--- src/rtl/reg_file_arbiter_pkg.sv ---
// Shared types and defaults for the register-file arbiter and its round-robin picker.
package reg_file_arbiter_pkg;

    localparam int unsigned DATA_WIDTH_DEF = 8;
    localparam int unsigned ADDR_WIDTH_DEF = 4;
    localparam int unsigned TIMEOUT_DEF    = 15;
    localparam int unsigned LOCK_BOUND_DEF = 4;

    typedef enum logic [1:0] {
        ST_IDLE    = 2'd0,
        ST_ISSUE   = 2'd1,
        ST_RD_WAIT = 2'd2,
        ST_RESP    = 2'd3
    } arb_state_t;

    // Width of a saturating counter that must be able to hold the value t.
    function automatic int unsigned cnt_width(input int unsigned t);
        return (t < 1) ? 1 : $clog2(t + 1);
    endfunction

endpackage

--- src/rtl/reg_file_arbiter_rr_arb2.sv ---
// Two-requester round-robin picker; remembers the last winner so contention alternates.
module reg_file_arbiter_rr_arb2
    import reg_file_arbiter_pkg::*;
(
    input  logic       clk,
    input  logic       RST,
    input  logic       i_req_0,
    input  logic       i_req_1,
    input  logic       i_adv,
    output logic [1:0] o_sel_c
);

    logic r_last_gnt;

    // One-hot select; on contention the port that did not win last time goes first.
    always_comb begin
        o_sel_c = 2'b00;
        if (i_req_0 && i_req_1) begin
            o_sel_c = r_last_gnt ? 2'b01 : 2'b10;
        end else if (i_req_0) begin
            o_sel_c = 2'b01;
        end else if (i_req_1) begin
            o_sel_c = 2'b10;
        end
    end

    always_ff @(posedge clk or negedge RST) begin
        if (!RST) begin
            r_last_gnt <= 1'b1;
        end else if (i_adv && (i_req_0 || i_req_1)) begin
            r_last_gnt <= o_sel_c[1];
        end
    end

endmodule

--- src/rtl/reg_file_arbiter.sv ---
// Shares the single-port register file between the system controller (port 0)
// and the config/debug master (port 1); port 1 may not write the protected low addresses.
module reg_file_arbiter
    import reg_file_arbiter_pkg::*;
#(
    parameter int unsigned DATA_WIDTH = DATA_WIDTH_DEF,
    parameter int unsigned ADDR_WIDTH = ADDR_WIDTH_DEF,
    parameter int unsigned TIMEOUT    = TIMEOUT_DEF,
    parameter int unsigned LOCK_BOUND = LOCK_BOUND_DEF
)(
    input  logic                  clk,
    input  logic                  RST,
    input  logic                  req_0,
    input  logic                  req_1,
    input  logic                  we_0,
    input  logic                  we_1,
    input  logic [ADDR_WIDTH-1:0] addr_0,
    input  logic [ADDR_WIDTH-1:0] addr_1,
    input  logic [DATA_WIDTH-1:0] wdata_0,
    input  logic [DATA_WIDTH-1:0] wdata_1,
    output logic                  gnt_0,
    output logic                  gnt_1,
    output logic [DATA_WIDTH-1:0] rdata_0,
    output logic [DATA_WIDTH-1:0] rdata_1,
    output logic                  rvalid_0,
    output logic                  rvalid_1,
    output logic                  err_0,
    output logic                  err_1,
    output logic                  WrEn,
    output logic                  RdEn,
    output logic [ADDR_WIDTH-1:0] Address,
    output logic [DATA_WIDTH-1:0] WrData,
    input  logic [DATA_WIDTH-1:0] RdData,
    input  logic                  RdData_Valid
);

    localparam int unsigned CNT_W  = cnt_width(TIMEOUT);
    localparam logic [CNT_W-1:0] TO_VAL = CNT_W'(TIMEOUT);

    arb_state_t            r_state, w_state_nxt;
    logic                  r_owner, w_owner_nxt;
    logic                  r_we, w_we_nxt;
    logic [CNT_W-1:0]      r_cnt, w_cnt_nxt, w_cnt_inc;
    logic [1:0]            r_gnt, w_gnt_nxt;
    logic [1:0]            r_rvalid, w_rvalid_nxt;
    logic [1:0]            r_err, w_err_nxt;
    logic [DATA_WIDTH-1:0] r_rdata0, w_rdata0_nxt;
    logic [DATA_WIDTH-1:0] r_rdata1, w_rdata1_nxt;
    logic                  r_wren, w_wren_nxt;
    logic                  r_rden, w_rden_nxt;
    logic [ADDR_WIDTH-1:0] r_addr, w_addr_nxt;
    logic [DATA_WIDTH-1:0] r_wrdata, w_wrdata_nxt;

    logic [1:0]            w_sel;
    logic                  w_adv;
    logic                  w_sel_port;
    logic                  w_sel_we;
    logic [ADDR_WIDTH-1:0] w_sel_addr;
    logic [DATA_WIDTH-1:0] w_sel_wdata;
    logic                  w_sel_locked;
    logic [DATA_WIDTH-1:0] w_resp_data;
    logic                  w_resp_go;
    logic                  w_resp_err;

    reg_file_arbiter_rr_arb2 u_rr_arb2 (
        .clk     (clk),
        .RST     (RST),
        .i_req_0 (req_0),
        .i_req_1 (req_1),
        .i_adv   (w_adv),
        .o_sel_c (w_sel)
    );

    // Fields of whichever port the picker selected this cycle.
    always_comb begin
        w_sel_port   = w_sel[1];
        w_sel_we     = w_sel[1] ? we_1    : we_0;
        w_sel_addr   = w_sel[1] ? addr_1  : addr_0;
        w_sel_wdata  = w_sel[1] ? wdata_1 : wdata_0;
        w_sel_locked = w_sel[1] && (32'(w_sel_addr) < LOCK_BOUND);
    end

    // Counter saturates at TIMEOUT; the read aborts once TIMEOUT cycles were spent waiting.
    always_comb begin
        w_cnt_inc   = (r_cnt >= TO_VAL) ? r_cnt : r_cnt + CNT_W'(1);
        w_resp_go   = 1'b0;
        w_resp_err  = 1'b0;
        w_resp_data = '0;
        if (RdData_Valid) begin
            w_resp_go   = 1'b1;
            w_resp_data = RdData;
        end else if (w_cnt_inc >= TO_VAL) begin
            w_resp_go   = 1'b1;
            w_resp_err  = 1'b1;
        end
    end

    // Next state and next registered outputs; outputs for a state are loaded on entry to it.
    always_comb begin
        w_state_nxt  = r_state;
        w_owner_nxt  = r_owner;
        w_we_nxt     = r_we;
        w_cnt_nxt    = r_cnt;
        w_adv        = 1'b0;
        w_gnt_nxt    = 2'b00;
        w_rvalid_nxt = 2'b00;
        w_err_nxt    = 2'b00;
        w_rdata0_nxt = r_rdata0;
        w_rdata1_nxt = r_rdata1;
        w_wren_nxt   = 1'b0;
        w_rden_nxt   = 1'b0;
        w_addr_nxt   = r_addr;
        w_wrdata_nxt = r_wrdata;

        unique case (r_state)
            ST_IDLE: begin
                if (w_sel != 2'b00) begin
                    w_adv                 = 1'b1;
                    w_owner_nxt           = w_sel_port;
                    w_we_nxt              = w_sel_we;
                    w_addr_nxt            = w_sel_addr;
                    w_gnt_nxt[w_sel_port] = 1'b1;
                    w_state_nxt           = ST_ISSUE;
                    if (!w_sel_we) begin
                        w_rden_nxt = 1'b1;
                    end else if (w_sel_locked) begin
                        w_err_nxt[1] = 1'b1;
                    end else begin
                        w_wren_nxt   = 1'b1;
                        w_wrdata_nxt = w_sel_wdata;
                    end
                end
            end

            ST_ISSUE: begin
                if (r_we) begin
                    w_state_nxt = ST_IDLE;
                end else begin
                    w_cnt_nxt   = '0;
                    w_state_nxt = ST_RD_WAIT;
                end
            end

            ST_RD_WAIT: begin
                w_cnt_nxt = w_cnt_inc;
                if (w_resp_go) begin
                    w_state_nxt            = ST_RESP;
                    w_rvalid_nxt[r_owner]  = 1'b1;
                    w_err_nxt[r_owner]     = w_resp_err;
                    if (r_owner) begin
                        w_rdata1_nxt = w_resp_data;
                    end else begin
                        w_rdata0_nxt = w_resp_data;
                    end
                end
            end

            ST_RESP: begin
                w_state_nxt = ST_IDLE;
            end

            default: begin
                w_state_nxt = ST_IDLE;
            end
        endcase
    end

    always_ff @(posedge clk or negedge RST) begin
        if (!RST) begin
            r_state  <= ST_IDLE;
            r_owner  <= 1'b0;
            r_we     <= 1'b0;
            r_cnt    <= '0;
            r_gnt    <= 2'b00;
            r_rvalid <= 2'b00;
            r_err    <= 2'b00;
            r_rdata0 <= '0;
            r_rdata1 <= '0;
            r_wren   <= 1'b0;
            r_rden   <= 1'b0;
            r_addr   <= '0;
            r_wrdata <= '0;
        end else begin
            r_state  <= w_state_nxt;
            r_owner  <= w_owner_nxt;
            r_we     <= w_we_nxt;
            r_cnt    <= w_cnt_nxt;
            r_gnt    <= w_gnt_nxt;
            r_rvalid <= w_rvalid_nxt;
            r_err    <= w_err_nxt;
            r_rdata0 <= w_rdata0_nxt;
            r_rdata1 <= w_rdata1_nxt;
            r_wren   <= w_wren_nxt;
            r_rden   <= w_rden_nxt;
            r_addr   <= w_addr_nxt;
            r_wrdata <= w_wrdata_nxt;
        end
    end

    assign gnt_0    = r_gnt[0];
    assign gnt_1    = r_gnt[1];
    assign rvalid_0 = r_rvalid[0];
    assign rvalid_1 = r_rvalid[1];
    assign err_0    = r_err[0];
    assign err_1    = r_err[1];
    assign rdata_0  = r_rdata0;
    assign rdata_1  = r_rdata1;
    assign WrEn     = r_wren;
    assign RdEn     = r_rden;
    assign Address  = r_addr;
    assign WrData   = r_wrdata;

endmodule

--- config.mk ---
export PLATFORM = ihp-sg13g2
export DESIGN_NAME = reg_file_arbiter
export DESIGN_NICKNAME = d
export VERILOG_FILES = /design/src/rtl/reg_file_arbiter_pkg.sv /design/src/rtl/reg_file_arbiter_rr_arb2.sv /design/src/rtl/reg_file_arbiter.sv
export SDC_FILE = /design/constraint.sdc
export NUM_CORES = 1
export LEC_CHECK = 0
export BUFFER_PORTS_ARGS = -buffer_cell sg13g2_buf_4
export CORE_ASPECT_RATIO = 0.7
export CORE_MARGIN = 24
export CORE_UTILIZATION = 50
export CTS_BUF_LIST = sg13g2_buf_8 sg13g2_buf_16
export DETAILED_ROUTE_END_ITERATION = 16
export PLACE_DENSITY = 0.92
export SETUP_SLACK_MARGIN = 0.15
export SLEW_MARGIN = 30
export SYNTH_ARGS = -nofsm -noshare
export SYNTH_HDL_FRONTEND = slang
export SYNTH_SLANG_ARGS = --single-unit
export TNS_END_PERCENT = 10
--- constraint.sdc ---
create_clock -name clk -period 1.3 [get_ports clk]
set_clock_uncertainty 0.15 [all_clocks]
set_input_delay 0 -clock clk [delete_from_list [all_inputs] [get_ports clk]]
set_output_delay 0 -clock clk [all_outputs]
set_load 0.03 [all_outputs]
==> results of run 1 <==
-- registers in the layout, summed over array words and instances, names as in the netlist --
| register | flops |
|---|---|
| RdEn | 1 |
| rdata_1 | 8 |
| r_owner | 1 |
| r_we | 1 |
| r_gnt | 2 |
| r_state | 2 |
| Address | 4 |
| u_rr_arb2.r_last_gnt | 1 |
| rdata_0 | 8 |
| r_cnt | 4 |
| r_err | 2 |
| r_rvalid | 2 |
| WrEn | 1 |
| WrData | 8 |
-- routing by layer --
| layer | vias up | share of wire, % | track usage (%) |
|---|---|---|---|
| Metal1 | 924 | - | - |
| Metal3 | 163 | 40 | 12.16 |
| Metal4 | 0 | 8.0 | 0.3134 |
| Metal2 | 1058 | 52 | 24.16 |
| Metal5 | - | 0 | 0 |
-- cell usage in the layout (no fill, tap or decap) --
cell type	instances
a21o_1	4
buf_4	75
nand3b_1	1
nand2_1	20
nor2_2	1
dlygate4sd3_1	35
nand3_1	6
a21o_2	1
dfrbpq_1	39
nor4_1	1
a221oi_1	1
dfrbpq_2	6
buf_2	7
buf_8	13
nand2b_2	1
a21oi_1	8
buf_1	15
nand4_1	1
and2_2	1
nand2_2	4
and2_1	2
nor2b_2	1
o21ai_1	30
inv_1	9
nor2b_1	1
and3_1	2
nor2_1	5
mux2_1	19
nor3_1	2
nand2b_1	5
-- layout make-up --
class,instances,area [um^2]
clock buffer,9,212.3
clock inverter,3,16.33
fill,179,1207
inverter,6,32.66
multi-input combinational,117,1248
sequential,45,2215
timing repair buffer,136,1927
-- cells by family (layout without fill, tap and decap cells) --
logic type | after synthesis | count (layout) | synth area share, %
compound gates | 44 | 44 | 11.86
mux | 19 | 19 | 9.669
flops | 45 | 45 | 61.83
simple gates | 54 | 54 | 12.88
buf+inv | 17 | 154 | 3.766
-- tightest hold or removal path, stage by stage --
cell	delay, ps
buf_4	90
nand2_1	60
and3_1	110
-- worst max path at each step --
stage	endpoint
2_1_floorplan	WrData[0]$_DFFE_PN0P_
3_3_place_gp	WrData[5]$_DFFE_PN0P_
3_5_place_dp	WrData[5]$_DFFE_PN0P_
4_1_cts	WrData[5]$_DFFE_PN0P_
5_1_grt	WrData[4]$_DFFE_PN0P_
6_report	WrData[4]$_DFFE_PN0P_
-- repair_timing --
item | 4_1_cts | 5_1_grt
hold endpoints to repair | 38 | 3
hold buffers | 32 | 3
resized for setup | 5 | 21
pin swaps | 4 | 10
endpoints found under the setup margin | 13 | 29
setup buffers | 4 | 1
-- power breakdown --
group / internal (W) / switching (W)
combinational: 0.000950 / 0.00111
sequential: 0.00267 / 0.000272
clock: 0.000516 / 0.000378
total: 0.00413 / 0.00176
-- metrics by stage --
step | TNS (ps) | cell area [um^2]
floorplan | 0 | 3565
global placement | 0 | 4710
detailed placement | -122.5 | 4710
CTS | 0 | 5523
global route | -76.26 | 5652
finish | 0 | 5652
==> flow_summary.ini, run 1 <==
[hold_path]
hp-class = primary input to flip-flop
hold_start = req_1
whs_path_depth = 3
worstHoldEndpoint = r_gnt[0]$_DFF_PN0_

[sta]
setup_viol = 0
fin_crit_ps = 1288
whs_ps = -16.18
postLayoutSetupSlackWorst_ps = 11.50
clock.fmax_mhz = 776.1
drv_fanout = 0
timing.final.crit_share_pct = 99.12
hold_viol = 1
slew_headroom_pct = 90.09
slew_violations = 0
worstMarginPinSlew_ps = 248.5
rsz0062_at_grt = true

[route]
wl_metal2_um = 6033
drc = 0
dr_wl_metal4_um = 924
ant_nets = 0
wl_per_cell_um = 36.65
wl_metal3_um = 4622
num_vias = 2145
viasPerCell = 6.788
wirelength_um = 11580
drt-initial-drc-count = 262
dr.pass1.iters = 4

[clocking]
insertion_delay_ps = 170
h-tree-depth = 3
cts_buffers = 9
clkTransAtPathRegs_ps = 30
clk_path_buf_depth = 2
clockRootBuffer = buf_8
cts_tree = done
cts_sinks = 45

[placement]
placedCellCount = 264
place_congestion = 0.5829
port_buffers = 74
dp_hpwl_um = 6363
pre_cts_ws_ps = -21.05

[pwr]
p_leak_nw = 150.1
ir_drop_uv = 13980
power-per-cell-area_nw_per_um2 = 1042
totalPowerFinal_w = 0.005890

[global_routing]
grt_pass1_wl_um = 16660
grt_max_degree = 9
antenna_found_initial = 0
grt_overflow = 0
grt_util_all_layers_pct = 8.801
grt_pass1_vias = 2062

[synthesis]
syn_nets = 218
ys_warn_count = 1
synthDistinctLibCells = 23
synth.area.top_cells = dfrbpq_1 62%, mux2_1 9.7%, o21ai_1 7.6%
synth_top_area_share_pct = 61.83
ys_seq_area_share_pct = 61.83
synth_commonest_cells = 45 x dfrbpq_1, 30 x o21ai_1, 24 x nand2_1
ys_seq_elements = 45
synth_cells = 179
syn-cell-area_um2 = 3565
yosys.area.top_type = dfrbpq_1
synth.avg_cell_area_um2 = 19.92
synth_ff_type = dfrbpq_1
synth.most_common_cell = dfrbpq_1

[worst_setup_path]
r2r_setup_slack_ps = 10
crit_start = u_rr_arb2.r_last_gnt$_DFFE_PN1P_
cp_top_family = compound AO/OA/AOI/OAI gates
cp_num_cells = 6
worst_ep_arrival_time_ps = 1190
cp_max_fo = 8
crit_slowest_cell = dfrbpq_2
startpoint_type = flip-flop
critical_path_class = flip-flop to flip-flop
path_buf_inv = 2
crit_path_max_incr_delay_ps = 180
r2r_cells = 6
r2r-end = WrData[4]$_DFFE_PN0P_
cp_cell_sequence = nand2b_2 -> a21o_1 -> a221oi_1 -> buf_2 -> buf_8 -> mux2_1
r2r_start = u_rr_arb2.r_last_gnt$_DFFE_PN1P_
required_ps = 1200
crit_path_end_kind = flip-flop

[floorplan]
chipHeight_um = 118.7
die_area_um2 = 17670
start_util_pct = 51.98
num_rows = 18
die_x_um = 148.9
io_pins = 75
coreArea_um2 = 6858
nWellTaps = 0

[cells_and_area]
num_antenna_cells = 0
utilization_pct = 82.41
drive_gt1_share_pct = 34.81
nets = 354
layoutNonFillerInstCount = 316
synthToLayoutAreaGrowth_pct = 58.52

[run]
drv_cap = 0

[status]
violations = negative hold slack
status = finished with violations
(Power assumes the default switching activity.)
==> inputs of run 2 (changes only) <==
--- a/config.mk
+++ b/config.mk
@@ -11,8 +11,8 @@
 export CORE_UTILIZATION = 50
 export CTS_BUF_LIST = sg13g2_buf_8 sg13g2_buf_16
 export DETAILED_ROUTE_END_ITERATION = 16
-export PLACE_DENSITY = 0.92
-export SETUP_SLACK_MARGIN = 0.15
+export PLACE_DENSITY = 0.88
+export SETUP_SLACK_MARGIN = 0.1
 export SLEW_MARGIN = 30
 export SYNTH_ARGS = -nofsm -noshare
 export SYNTH_HDL_FRONTEND = slang
==> flow_summary.ini, run 2 (same netlist as run 1, synthesis figures left out) <==
[global_routing]
metal2_usage_pct = 20.89
antenna_found_initial = 0
grt_overflow = 0
grt_max_degree = 9
grt_pass1_vias = 1992
grt_pass1_wl_um = 14760
grt_util_all_layers_pct = 7.744
grt_util_metal3_pct = 10.83
top_usage_layer = Metal2
use_metal4_pct = 0.4701

[cells_and_area]
stdcell_area_um2 = 5672
drive_gt1_share_pct = 31.25
layoutNonFillerInstCount = 320
nets = 358
layout_common_cells = 75 x buf_4, 43 x dfrbpq_1, 38 x dlygate4sd3_1
mostFrequentLayoutCell = buf_4
synthToLayoutAreaGrowth_pct = 59.08
num_antenna_cells = 0

[clocking]
insertion_delay_ps = 170
clkTransAtPathRegs_ps = 30
cts_buffers = 9
cts_sinks = 45
cts_tree = done
clk_path_buf_depth = 2
h-tree-depth = 3
clockRootBuffer = buf_8

[pwr]
pwr-share-comb_pct = 34.8
power.switching_w = 0.001714
pwr-share-clk_pct = 15.2
p_leak_nw = 144.4
totalPowerFinal_w = 0.005846
power-per-cell-area_nw_per_um2 = 1031
cell_internal_pwr_w = 0.004132
ir_drop_uv = 9081
p_seq_share_pct = 50.0
p_sw_share_pct = 29.32

[route]
viasPerCell = 6.259
dr.pass1.iters = 4
wirelength_um = 11010
drc = 0
ant_nets = 0
wl_metal3_um = 4274
wl_metal2_um = 5901
drt-initial-drc-count = 105
dr_wl_metal4_um = 829
wl_per_cell_um = 34.39
num_vias = 2003

[sta]
slew_headroom_pct = 90.49
postLayoutSetupSlackWorst_ps = -2.011
hold_viol = 0
drv_fanout = 0
slew_violations = 0
setup_viol = 1
timing.final.crit_share_pct = 100.2
rsz0062_at_grt = true
fin_crit_ps = 1302
worstMarginPinSlew_ps = 238.5
finalSetupTns_ps = -2.011
clock.fmax_mhz = 768.0

[floorplan]
nWellTaps = 0
start_util_pct = 51.98
chipHeight_um = 118.7
die_x_um = 148.9
coreArea_um2 = 6858
io_pins = 75
die_area_um2 = 17670
num_rows = 18

[worst_setup_path]
crit_path_end_kind = flip-flop
crit_slowest_cell = dfrbpq_2
path_buf_inv = 2
crit_path_max_incr_delay_ps = 190
critical_path_class = flip-flop to flip-flop
worst_ep_arrival_time_ps = 1210
cp_max_fo = 8
cp_cell_sequence = nand2b_2 -> a21o_1 -> a221oi_1 -> buf_2 -> buf_8 -> mux2_1
cp_num_cells = 6
r2r_setup_slack_ps = -2
startpoint_type = flip-flop
cp_top_family = compound AO/OA/AOI/OAI gates
r2r_cells = 6
required_ps = 1210

[placement]
dp_hpwl_um = 6425
placedCellCount = 264
port_buffers = 74
place_area_um2 = 4719
place_congestion = 0.5674

[status]
violations = negative setup slack
status = finished with violations

[run]
drv_cap = 0

[hold_path]
whs_path_depth = 4
hp-class = primary input to flip-flop
==> run 2: cell count changes in the layout (fill, tap and decap cells not counted), sizes merged <==
cell         previous run  this run
dlygate4sd3            35        38
buf                   110       111
==> run 2: repair_timing <==
item,in CTS,in global routing
hold endpoints to repair,35,1
hold buffers,36,2
setup endpoints to repair,10,26
gates resized for setup,3,11
setup buffers,4,2
pin swaps,3,3
==> run 2: area by class of cell <==
cell class / instances / area (um^2)
clock buffer: 9 / 212.3
clock inverter: 3 / 16.33
fill: 202 / 1187
inverter: 6 / 32.66
multi-input combinational: 117 / 1237
sequential: 45 / 2208
timing repair buffer: 140 / 1965
==> run 2: final timing paths <==
kind / endpoint / start
max: WrData[5]$_DFFE_PN0P_ / u_rr_arb2.r_last_gnt$_DFFE_PN1P_
min: RdEn$_DFF_PN0_ / we_1
max reg2reg: WrData[5]$_DFFE_PN0P_ / u_rr_arb2.r_last_gnt$_DFFE_PN1P_
min reg2reg: rdata_1[5]$_DFFE_PN0P_ / rdata_1[5]$_DFFE_PN0P_
max in group asynchronous: rdata_0[3]$_DFFE_PN0P_ / RST
min in group asynchronous: r_gnt[1]$_DFF_PN0_ / RST
==> run 2: power groups by stage <==
stage	clock network [W]	registers (W)	logic [W]
2_1_floorplan	0	0.00324	0.000599
3_3_place_gp	0	0.00288	0.00177
3_5_place_dp	0	0.00289	0.00181
4_1_cts	0.000863	0.00288	0.00191
5_1_grt	0.000932	0.00296	0.00217
6_report	0.000886	0.00292	0.00204
==> run 2: metrics by stage <==
stage	setup WS, ps	hold slack [ps]	util (%)
3_5_place_dp	-66.05	43.82	68.81
2_1_floorplan	135.4	-52.99	-
6_report	-2.011	33.75	82.70
3_3_place_gp	36.87	39.49	68.81
4_1_cts	79.82	-29.99	81.40
5_1_grt	-73.71	43.24	82.70
==> run 2: tightest hold or removal path: cells and delay by family <==
kind / cells / cell delay (ps)
buf+inv: 1 / 60
simple gates: 3 / 230
==> run 2: routing by layer <==
layer / part of all wire (%) / vias to the layer above
Metal5: 0 / -
Metal4: 7.5 / 0
Metal3: 39 / 108
Metal1: - / 932
Metal2: 54 / 963
==> inputs of run 3 (changes only) <==
--- a/config.mk
+++ b/config.mk
@@ -5,13 +5,14 @@
 export SDC_FILE = /design/constraint.sdc
 export NUM_CORES = 1
 export LEC_CHECK = 0
+export ABC_AREA = 1
 export BUFFER_PORTS_ARGS = -buffer_cell sg13g2_buf_4
 export CORE_ASPECT_RATIO = 0.7
 export CORE_MARGIN = 24
-export CORE_UTILIZATION = 50
+export CORE_UTILIZATION = 51
 export CTS_BUF_LIST = sg13g2_buf_8 sg13g2_buf_16
 export DETAILED_ROUTE_END_ITERATION = 16
-export PLACE_DENSITY = 0.88
+export PLACE_DENSITY = 0.89
 export SETUP_SLACK_MARGIN = 0.1
 export SLEW_MARGIN = 30
 export SYNTH_ARGS = -nofsm -noshare
==> flow_summary.ini, run 3 <==
[status]
status = completed

[clocking]
clkTransAtPathRegs_ps = 30
cts_sinks = 45
h-tree-depth = 3
clk_path_buf_depth = 2
cts_tree = done
cts_buffers = 9
insertion_delay_ps = 170
clockRootBuffer = buf_8

[floorplan]
io_pins = 75
nWellTaps = 0
num_rows = 18
die_x_um = 149.2
chipHeight_um = 118.8
start_util_pct = 53.28
die_area_um2 = 17720
coreArea_um2 = 6858

[sta]
clock.fmax_mhz = 805.1
worstMarginPinSlew_ps = 226.5
finalSetupTns_ps = 0
setup_viol = 0
timing.final.crit_share_pct = 95.54
drv_fanout = 0
rsz0062_at_grt = true
hold_viol = 0
slew_violations = 0
slew_headroom_pct = 90.96
fin_crit_ps = 1242

[worst_setup_path]
startpoint_type = flip-flop
worst_ep_arrival_time_ps = 1150
crit_path_end_kind = flip-flop
cp_max_fo = 8
required_ps = 1200
critical_path_class = flip-flop to flip-flop

[synthesis]
yosys.area.top_type = dfrbpq_1
synth_commonest_cells = 62 x nand2_1, 45 x dfrbpq_1, 33 x o21ai_1
synth_cells = 220
synth_ff_type = dfrbpq_1
ys_warn_count = 1
synth.avg_cell_area_um2 = 16.61
ys_seq_elements = 45
synthDistinctLibCells = 22
synth.most_common_cell = nand2_1
ys_seq_area_share_pct = 60.33
syn-cell-area_um2 = 3654
synth_top_area_share_pct = 60.33
synth.area.top_cells = dfrbpq_1 60%, nand2_1 12%, o21ai_1 8.2%
syn_nets = 259

[route]
dr.pass1.iters = 4
drc = 0
viasPerCell = 6.181
drt-initial-drc-count = 107
ant_nets = 0
wl_per_cell_um = 31.30
num_vias = 2188
wirelength_um = 11080

[global_routing]
grt_pass1_wl_um = 14900
grt_overflow = 0
grt_max_degree = 9
grt_pass1_vias = 2145
antenna_found_initial = 0
grt_util_all_layers_pct = 7.750

[placement]
dp_hpwl_um = 6419
place_area_um2 = 4759
place_congestion = 0.4909
port_buffers = 74

[cells_and_area]
nets = 392
num_antenna_cells = 0
drive_gt1_share_pct = 31.92
synthToLayoutAreaGrowth_pct = 54.32
mostFrequentLayoutCell = buf_4
stdcell_area_um2 = 5639
fill_cells = 218
layout_common_cells = 76 x buf_4, 60 x nand2_1, 45 x dfrbpq_1
utilization_pct = 82.22
regArea_um2 = 2205
multi_input_area_um2 = 1187

[pwr]
power.switching_w = 0.001658
ir_drop_uv = 20340
power-per-cell-area_nw_per_um2 = 986.4
pwr-share-clk_pct = 15.8
p_sw_share_pct = 29.81
pwr-share-comb_pct = 33.3
cell_internal_pwr_w = 0.003904
p_seq_share_pct = 50.9
p_leak_nw = 140.6

[run]
drv_cap = 0

[hold_path]
hp-class = primary input to flip-flop
run 3: area by class of cell:
| class | instances | area share [%] |
|---|---|---|
| clock buffers | 9 | 3.764 |
| clock inverters | 3 | 0.2896 |
| inverters | 29 | 3.089 |
| multi-input cells | 138 | 21.04 |
| flip-flops and latches | 45 | 39.09 |
| repair buffers | 130 | 32.72 |
run 3: repair_timing:
item | 4_1_cts | 5_1_grt
gates resized for setup | 0 | 14
setup buffers | 0 | 4
setup endpoints to repair | 0 | 31
endpoints found under the hold margin | 35 | 1
hold buffers | 34 | 1
run 3: critical path: stages (launching register included):
cell and delay [ps]:
dfrbpq_1 210, inv_2 60, nand2_2 50, nand2_2 130, buf_2 160, o21ai_1 150
nand3_1 150, nand2_1 50
run 3: worst paths after layout:
kind / startpoint / to / slack (ps) / depth (start not counted)
max in group asynchronous: RST / r_cnt[0]$_DFFE_PN0P_ / 300 / 4
setup reg to reg: u_rr_arb2.r_last_gnt$_DFFE_PN1P_ / WrData[0]$_DFFE_PN0P_ / 60 / 7
setup / recovery: u_rr_arb2.r_last_gnt$_DFFE_PN1P_ / WrData[0]$_DFFE_PN0P_ / 60 / 7
hold / removal: req_0 / u_rr_arb2.r_last_gnt$_DFFE_PN1P_ / 60 / 4
min in group asynchronous: RST / rdata_0[1]$_DFFE_PN0P_ / 250 / 2
hold reg to reg: WrData[0]$_DFFE_PN0P_ / WrData[0]$_DFFE_PN0P_ / 150 / 2
run 3: logic make-up after synthesis:
group | count (synthesis) | synth area share (%)
compound gates | 43 | 11.02
buf+inv | 37 | 7.498
flops | 45 | 60.33
simple gates | 95 | 21.15
run 3: power groups by stage:
stage	sequential [W]	combinational (W)	clock, W
3_3_place_gp	0.00280	0.00159	0
5_1_grt	0.00287	0.00198	0.000943
2_1_floorplan	0.00315	0.000524	0
4_1_cts	0.00280	0.00170	0.000866
6_report	0.00283	0.00185	0.000879
3_5_place_dp	0.00282	0.00162	0
run 3: per-stage QoR:
| stage | hold slack, ps | worst slack (ps) | cells | power [W] |
|---|---|---|---|---|
| after global routing | 67.45 | 7.485 | 354 | 0.005789 |
| final | 59.95 | 57.97 | 354 | 0.005563 |
| after floorplan | -52.99 | 283.1 | 220 | 0.003670 |
| after global placement | 25.40 | 169.4 | 303 | 0.004397 |
| after detailed placement | 27.70 | 145.8 | 303 | 0.004438 |
| after CTS | 17.51 | 107.4 | 349 | 0.005365 |
run 3: metal layers:
metal / wire length [um] / GRT usage (%) / vias to the layer above
Metal5: 21 / 0 / -
Metal4: 953 / 0.8880 / 4
Metal3: 4022 / 10.43 / 126
Metal2: 6082 / 21.02 / 1044
Metal1: - / - / 1014
